--- src/rtl/pe_row_conv.sv ---
// Row-stationary PE: stores one filter row and one activation row and streams 1-D convolution partial sums.
// Optional PE_PSUM_SAT_EN: saturating accumulation instead of two's-complement wrap.
module pe_row_conv #(
    parameter int DATA_BITWIDTH = 16,
    parameter int PSUM_BITWIDTH = 32,
    parameter int KERNEL_MAX    = 8,
    parameter int ACT_MAX       = 32
) (
    input  logic                                 clk,
    input  logic                                 reset,
    input  logic [$clog2(KERNEL_MAX+1)-1:0]      cfg_kernel_size,
    input  logic [$clog2(ACT_MAX+1)-1:0]         cfg_act_len,
    input  logic [3:0]                           cfg_stride,
    input  logic                                 cfg_use_psum_in,
    input  logic                                 start,
    input  logic signed [DATA_BITWIDTH-1:0]      wght_in,
    input  logic                                 wght_valid,
    output logic                                 wght_ready,
    input  logic signed [DATA_BITWIDTH-1:0]      act_in,
    input  logic                                 act_valid,
    output logic                                 act_ready,
    input  logic signed [PSUM_BITWIDTH-1:0]      psum_in,
    input  logic                                 psum_in_valid,
    output logic                                 psum_in_ready,
    output logic signed [PSUM_BITWIDTH-1:0]      psum_out,
    output logic                                 psum_out_valid,
    input  logic                                 psum_out_ready,
    output logic                                 busy,
    output logic                                 load_done,
    output logic                                 compute_done,
    output logic                                 cfg_err
);

    localparam int DW  = DATA_BITWIDTH;
    localparam int PW  = PSUM_BITWIDTH;
    localparam int KW  = $clog2(KERNEL_MAX+1);
    localparam int LW  = $clog2(ACT_MAX+1);
    localparam int KIW = (KERNEL_MAX > 1) ? $clog2(KERNEL_MAX) : 1;
    localparam int AIW = (ACT_MAX > 1) ? $clog2(ACT_MAX) : 1;
    localparam int EW  = ((KW > LW) ? KW : LW) + 5;

    localparam logic signed [PW-1:0] PSUM_MAX = {1'b0, {(PW-1){1'b1}}};
    localparam logic signed [PW-1:0] PSUM_MIN = {1'b1, {(PW-1){1'b0}}};

    typedef enum logic [2:0] {IDLE, LOAD_W, LOAD_A, MAC, ACC, OUT} state_t;

    state_t                state;
    logic [KW-1:0]         k_len;
    logic [LW-1:0]         l_len;
    logic [3:0]            stride;
    logic                  use_psum;
    logic [KW-1:0]         w_idx;
    logic [KW-1:0]         w_len;
    logic [LW-1:0]         a_idx;
    logic [LW-1:0]         a_len;
    logic [KW-1:0]         k_idx;
    logic [LW-1:0]         a_base;
    logic signed [PW-1:0]  acc;

    logic signed [DW-1:0]  wght_mem [2**KIW];
    logic signed [DW-1:0]  act_mem  [2**AIW];

    logic [EW-1:0]         cfg_k_e;
    logic [EW-1:0]         cfg_l_e;
    logic                  start_bad;
    logic                  more_out;
    logic [AIW-1:0]        a_addr;
    logic signed [2*DW-1:0] product;
    logic signed [PW-1:0]  product_ext;
    logic [KW-1:0]         w_wr_idx;
    logic [LW-1:0]         a_wr_idx;
    logic                  w_wr_en;
    logic                  a_wr_en;

    function automatic logic signed [PW-1:0] psum_add(input logic signed [PW-1:0] x,
                                                      input logic signed [PW-1:0] y);
`ifdef PE_PSUM_SAT_EN
        logic [PW:0] sum;
        sum = {x[PW-1], x} + {y[PW-1], y};
        if (sum[PW] != sum[PW-1])
            psum_add = sum[PW] ? PSUM_MIN : PSUM_MAX;
        else
            psum_add = sum[PW-1:0];
`else
        psum_add = x + y;
`endif
    endfunction

    assign cfg_k_e   = EW'(cfg_kernel_size);
    assign cfg_l_e   = EW'(cfg_act_len);
    assign start_bad = (cfg_k_e == '0) || (cfg_k_e > EW'(KERNEL_MAX)) ||
                       (cfg_l_e < cfg_k_e) || (cfg_l_e > EW'(ACT_MAX)) ||
                       (cfg_stride == 4'd0);

    // Another output exists if the next window still fits inside the activation row.
    assign more_out = (EW'(a_base) + EW'(stride) + EW'(k_len)) <= EW'(l_len);

    assign a_addr      = a_base[AIW-1:0] + AIW'(k_idx);
    assign product     = wght_mem[k_idx[KIW-1:0]] * act_mem[a_addr];
    assign product_ext = PW'(product);

    // IDLE arbitration order is start, then weights, then activations.
    assign wght_ready     = (state == IDLE && !start) || (state == LOAD_W);
    assign act_ready      = (state == IDLE && !start && !wght_valid) || (state == LOAD_A);
    assign psum_in_ready  = (state == ACC) && use_psum;
    assign psum_out_valid = (state == OUT);
    assign busy           = (state != IDLE);

    assign w_wr_idx = (state == LOAD_W) ? w_idx : '0;
    assign a_wr_idx = (state == LOAD_A) ? a_idx : '0;
    assign w_wr_en  = !reset && wght_valid && wght_ready && (EW'(w_wr_idx) < EW'(KERNEL_MAX));
    assign a_wr_en  = !reset && act_valid && act_ready && (EW'(a_wr_idx) < EW'(ACT_MAX));

    always_ff @(posedge clk) begin
        if (w_wr_en)
            wght_mem[w_wr_idx[KIW-1:0]] <= wght_in;
        if (a_wr_en)
            act_mem[a_wr_idx[AIW-1:0]] <= act_in;
    end

    always_ff @(posedge clk) begin
        if (reset) begin
            state        <= IDLE;
            k_len        <= '0;
            l_len        <= '0;
            stride       <= '0;
            use_psum     <= 1'b0;
            w_idx        <= '0;
            w_len        <= '0;
            a_idx        <= '0;
            a_len        <= '0;
            k_idx        <= '0;
            a_base       <= '0;
            acc          <= '0;
            psum_out     <= '0;
            load_done    <= 1'b0;
            compute_done <= 1'b0;
            cfg_err      <= 1'b0;
        end else begin
            load_done    <= 1'b0;
            compute_done <= 1'b0;
            cfg_err      <= 1'b0;
            case (state)
                IDLE: begin
                    if (start) begin
                        if (start_bad) begin
                            cfg_err <= 1'b1;
                        end else begin
                            k_len    <= cfg_kernel_size;
                            l_len    <= cfg_act_len;
                            stride   <= cfg_stride;
                            use_psum <= cfg_use_psum_in;
                            a_base   <= '0;
                            k_idx    <= '0;
                            acc      <= '0;
                            state    <= MAC;
                        end
                    end else if (wght_valid) begin
                        w_len <= cfg_kernel_size;
                        w_idx <= KW'(1);
                        if (cfg_kernel_size <= KW'(1))
                            load_done <= 1'b1;
                        else
                            state <= LOAD_W;
                    end else if (act_valid) begin
                        a_len <= cfg_act_len;
                        a_idx <= LW'(1);
                        if (cfg_act_len <= LW'(1))
                            load_done <= 1'b1;
                        else
                            state <= LOAD_A;
                    end
                end
                LOAD_W: begin
                    if (wght_valid) begin
                        if (w_idx == w_len - KW'(1)) begin
                            load_done <= 1'b1;
                            state     <= IDLE;
                        end else begin
                            w_idx <= w_idx + KW'(1);
                        end
                    end
                end
                LOAD_A: begin
                    if (act_valid) begin
                        if (a_idx == a_len - LW'(1)) begin
                            load_done <= 1'b1;
                            state     <= IDLE;
                        end else begin
                            a_idx <= a_idx + LW'(1);
                        end
                    end
                end
                MAC: begin
                    acc <= psum_add(acc, product_ext);
                    if (k_idx == k_len - KW'(1))
                        state <= ACC;
                    else
                        k_idx <= k_idx + KW'(1);
                end
                ACC: begin
                    if (!use_psum || psum_in_valid) begin
                        psum_out <= psum_add(acc, use_psum ? psum_in : '0);
                        state    <= OUT;
                    end
                end
                OUT: begin
                    if (psum_out_ready) begin
                        if (more_out) begin
                            a_base <= a_base + LW'(stride);
                            k_idx  <= '0;
                            acc    <= '0;
                            state  <= MAC;
                        end else begin
                            compute_done <= 1'b1;
                            state        <= IDLE;
                        end
                    end
                end
                default: state <= IDLE;
            endcase
        end
    end

endmodule

--- config.mk ---
export PLATFORM = ihp-sg13g2
export DESIGN_NAME = pe_row_conv
export DESIGN_NICKNAME = d
export VERILOG_FILES = /design/src/rtl/pe_row_conv.sv
export SDC_FILE = /design/constraint.sdc
export NUM_CORES = 2
export LEC_CHECK = 0
export ABC_AREA = 1
export BUFFER_PORTS_ARGS = -buffer_cell sg13g2_buf_4
export CORE_ASPECT_RATIO = 1.1
export CORE_MARGIN = 20
export CORE_UTILIZATION = 60
export DETAILED_ROUTE_END_ITERATION = 10
export PLACE_DENSITY = 0.87
export SLEW_MARGIN = 25
export SYNTH_ARGS = -nofsm -noshare
export SYNTH_HDL_FRONTEND = slang
export SYNTH_SLANG_ARGS = --single-unit
--- constraint.sdc ---
create_clock -name clk -period 5.7 [get_ports clk]
set_clock_uncertainty 0.1 [all_clocks]
set_input_delay 0.855 -clock clk [delete_from_list [all_inputs] [get_ports clk]]
set_output_delay 0.855 -clock clk [all_outputs]
set_load 0.05 [all_outputs]
======== Word level (Yosys, flattened, before mapping) ========
Memories as Yosys holds them, arrays and structs flattened. A register that Yosys moved wholly into a read port is not among the register bits.
Cells that the tools add are included.
word-level totals
  memories kept ........................... 2
  RAM bits ................................ 640
  logic and storage cells ................. 177
  flip-flop bits (word level) ............. 115
  input port bits ......................... 86
operators by class
  mux-type cells .......................... 63
  magnitude comparators ................... 8
  $mul .................................... 1
  add/subtract/negate cells ............... 12
  bitwise operators ....................... 6
  reductions and logical operators ........ 40
  equality and inequality tests ........... 29
memories
  name      words  bits a word  rd ports  clocked after Yosys merged registers in  write ports  RTL line  text
  act_mem   32     16           1         0                                        1            61        logic signed [DW-1:0] act_mem [2**AIW];
  wght_mem  8      16           1         1                                        1            60        logic signed [DW-1:0] wght_mem [2**KIW];
operators with widths
  kind                 count
  $mux 32              5
  $pmux 32 s3          1
  $add 32x32->32       2
  $mux 6               10
  $mux 3               15
  $mux 4               10
  $mul 16x16->32       1
  $ne 2x2->1 const B   12
  $pmux 6 s2           2
  $pmux 3 s6           1
  $mux 1               15
  $reduce_and 5->1     3
  $ne 4x4->1 const B   3
  $pmux 4 s3           1
  $reduce_and 6->1     2
  $logic_not 11->1     1
  $reduce_and 11->1    1
  $ne 2x1->1 const B   5
  $logic_and 1x1->1    9
  $add 4x1->4 const B  2
  $add 7x4->8          1
  $eq 4x4->1           2
  $le 8x6->1           1
  $pmux 4 s2           1
  other kinds (31)     53

======== Logic depth before layout (Yosys ltp) ========
  word-level depth ........................ 10
  gate-level depth with buffers ........... 65
  depth with buffers taken out ............ 61

======== Worst setup path before layout ========
No wires, ideal clock.
  path kind ............................... register to register
  from .................................... reg k_idx[0]
  to ...................................... reg acc[31]
  buffers on the path ..................... 12
  clock period less this slack ............ 4.689 ns
  setup slack ............................. 1.011 ns
  arrival ................................. 4.463 ns
  cell stages (with the launch flop) ...... 51
  cell sequence ........................... dfrbpq_1 -> buf_16 -> xnor2_1 -> buf_4 -> buf_16 -> buf_16 -> buf_16 -> buf_16 -> buf_16 -> buf_16 -> buf_16 -> buf_16 -> and2_1 -> o21ai_1 -> o21ai_1 -> mux2_1 -> a21oi_2 -> nand2_2 -> (+15 left out) -> xnor2_1 -> nor2_2 -> nand2b_1 -> nor2_2 -> nand2_2 -> nand2_2 -> nand2_2 -> nand2_2 -> nand3_1 -> nand2_2 -> nand2_2 -> nand2_2 -> nand2_2 -> nand2_2 -> nand2_2 -> nand3_1 -> nand3_1 -> a21oi_1
on the way
  longest elaborated chain between the ends .. 5
ends and longest elaborated chain
  what                    RTL line  text
  start, declared         56        logic [KW-1:0] k_idx;
  start signal, assigned  199       k_idx <= k_idx + KW'(1);
  $add 5x4->5             98        assign a_addr = a_base[AIW-1:0] + AIW'(k_idx);
  $mem_v2 32x16           n/a
  $mul 16x16->32          99        assign product = wght_mem[k_idx[KIW-1:0]] * act_mem[a_addr];
  $add 32x32->32          85        psum_add = x + y;
  $pmux 32 s3             143       case (state)
  end signal, assigned    195       acc <= psum_add(acc, product_ext);
  end, declared           58        logic signed [PW-1:0] acc;
Every way passes these cells.
A chain may end at the register's enable or synchronous reset.

======== Worst setup path in the final report ========
  from .................................... reg k_idx[0]
  to ...................................... reg acc[28]
The elaborated chain is that of the path after synthesis.

==> results.txt <==
Status: complete, but fails checks
Failing checks: max-fanout violations
Vias in the first global route: 45300
Tap cells: 0
Final-layout fill cell count: 7526
Starting Density: 0.608
Wirelength per Cell: 24.5 um
Largest net degree at the start of global routing: 17
Gr usage total: 0.129
Metal3 routed WL: 77700 um
Gate Count Post-Synth: 6935
HPWL after detailed placement: 156000 um
Nets: 8151
Total iterations of the first detailed-routing run: 5
Sink Count: 758
YS warnings: 1
Highest-count cells in the layout ignoring fill and taps: 1306 x nand2_1, 1095 x o21ai_1, 758 x tiehi
Root buffer cell: buf_16
Avg Cell Area, Syn: 13.7 um2
Die Height: 457 um
DIE AREA: 0.192 mm2
Relative slew slack: 0.716
H-tree depth: 4
CP Launch Type: flop
TritonCTS clock tree: done
Data required time of the worst path: 5.83 ns
Slowest-stage cell, CP: dfrbpq_2
Cell row count: 109
Commonest non-fill, non-tap cell in the layout: nand2_1
Metal2 Routed Length: 101000 um
Fmax: 0.187 GHz
Num ports: 126
Number of CTS-inserted buffers: 112
Die Span X: 419 um
Global-route wire length before repair: 303000 um
Clock Pin Slew Worst Setup and Hold Paths: 0.03 ns
Most frequent cell on the critical path: nand2_2
Yosys reg bits: 758
Seq/Total Area, Yosys: 0.391
Antenna Nets Post-Route: 0
GPL Wtd Cong: 0.505
Vias/cell: 6.06
Clock Latency Late Sink: 0.36 ns
Core ar.: 0.156 mm2
Max cap viols: 0
Share of cells above drive strength 1: 0.0662
Setup Viol. Count Final: 0
Top sig layer: Metal5
Hold Vio Cnt, Final: 0
Fin. max-slew vios: 0
Hold buffers post-CTS: 0
Max Root-Sink Buffers: 3
GRT Residual Overflow: 0
Total wire length: 198000 um
Setup_tns: 0 ns
Synth area leader: dfrbpq_1
DP Cell Count: 7883
Worst-Margin Slew: 0.713 ns
Final std cells w/o fill: 8065
Max-fanout violation count: 1
Diode count: 0
Worst Path Max Fanout: 8
Kind of critical path: flop to flop
Metal4 WL: 18200 um
Iter 0 DRT Violations: 3565
Final Cycle Share: 0.940
Largest stage delay on the critical path: 0.21 ns
# DRC: 0
Synth cell types: 37
WP data arrival: 5.48 ns
Port-buffer cells: 125
Vias: 48900
Post-Syn Area: 0.0950 mm2
Synth top area share: 0.391
Tightest Hold Check Type: flop to flop
Main area contributors after synthesis: dfrbpq_1 39%, o21ai_1 10%, nand2_1 10%
Initial antenna violation count: 0
Area Growth Syn to Fin: 11.8%
Crit end category: flop
Min Clock Period, post-route: 5.36 ns
final cells by class:
cell class | instances | area (um2) | share of cell area
clock buffers | 113 | 5130 | 0.0483
clock inverters | 1 | 7.26 | 0.0000683
inverters | 450 | 2510 | 0.0236
multi-input cells | 5196 | 48700 | 0.458
flip-flops and latches | 758 | 37100 | 0.350
tie cells | 758 | 5500 | 0.0518
repair buffers | 789 | 7230 | 0.0681
per-layer routing:
metal	vias to the layer above	global-route usage
Metal5	-	0
Metal4	39	0.0128
Metal3	2274	0.183
Metal2	22200	0.338
Metal1	24400	-
cells in the mapped netlist:
cell type / n
nand3b_1: 15
nand2_1: 1316
or2_1: 7
a21oi_2: 13
inv_1: 435
dlygate4sd2_1: 1
xor2_1: 294
o21ai_1: 1095
nor2b_1: 290
nand2b_1: 151
nor2b_2: 4
tiehi: 1
a21o_1: 94
a221oi_1: 7
a21oi_1: 438
xnor2_1: 349
buf_2: 57
inv_4: 6
and2_1: 184
a22oi_1: 6
buf_1: 321
inv_8: 1
nor4_1: 7
inv_2: 8
buf_4: 43
buf_16: 34
nor3_1: 50
dfrbpq_1: 758
nand2b_2: 3
nand4_1: 3
buf_8: 74
nand2_2: 100
and3_1: 5
nor2_2: 19
mux2_1: 31
nor2_1: 401
nand3_1: 314
kinds of logic (layout without fill, tap and decap cells):
group                     Yosys count  in the layout  synth area share
buffers and inverters             980           1353            0.0977
muxes                              31             31           0.00592
xor gates and xnor gates          643            643            0.0982
and+or+nand+nor                  2869           2869             0.245
DFF                               758            758             0.391
other                               1            758         0.0000764
AOI/OAI and AO/OA                1653           1653             0.163
worst paths after layout:
path | startpoint | endpoint | slack (ns) | depth (start not counted)
max | k_idx[0]$_SDFFE_PP0P_ | acc[28]$_SDFFE_PP0P_ | 0.34 | 62
min | act_mem[9][10]$_DFFE_PP_ | act_mem[9][10]$_DFFE_PP_ | 0.18 | 2
max reg2reg | k_idx[0]$_SDFFE_PP0P_ | acc[28]$_SDFFE_PP0P_ | 0.34 | 62
min reg2reg | act_mem[9][10]$_DFFE_PP_ | act_mem[9][10]$_DFFE_PP_ | 0.18 | 2
metrics by stage:
stage                     utilization  setup WS [ns]  hold slack (ns)  area, um2
after floorplan                     -           1.01            0.166     101000
after global placement          0.642          0.253            0.174     100000
after detailed placement        0.642         -0.318            0.179     100000
after CTS                       0.675        0.00684            0.187     105000
after global routing            0.680         -0.105            0.193     106000
final                           0.680          0.343            0.184     106000
registers in the layout, summed over array words and instances (netlist names), named ones only:
register / cells
a_base: 6
a_idx: 6
a_len: 6
acc: 32
act_mem: 512
cfg_err: 1
compute_done: 1
k_idx: 4
k_len: 4
l_len: 6
load_done: 1
psum_out: 32
state: 3
stride: 4
use_psum: 1
w_idx: 4
w_len: 4
wght_mem: 128
worst max-delay path: cells and delay by family (launching register included):
family          cells  cell delay (ns)
flops               1             0.21
xor+xnor            1             0.10
compound gates      5             0.59
simple gates       46             3.25
buf+inv            10             0.96
what timing repair did:
item,in CTS,in global routing
setup buffers,2,66
pin swaps,2,70
resized for setup,3,71
endpoints found under the setup margin,7,13
Power is left out: the tool's default activity adds up to more than one toggle a clock period on the data nets, which glitch-free logic cannot reach.
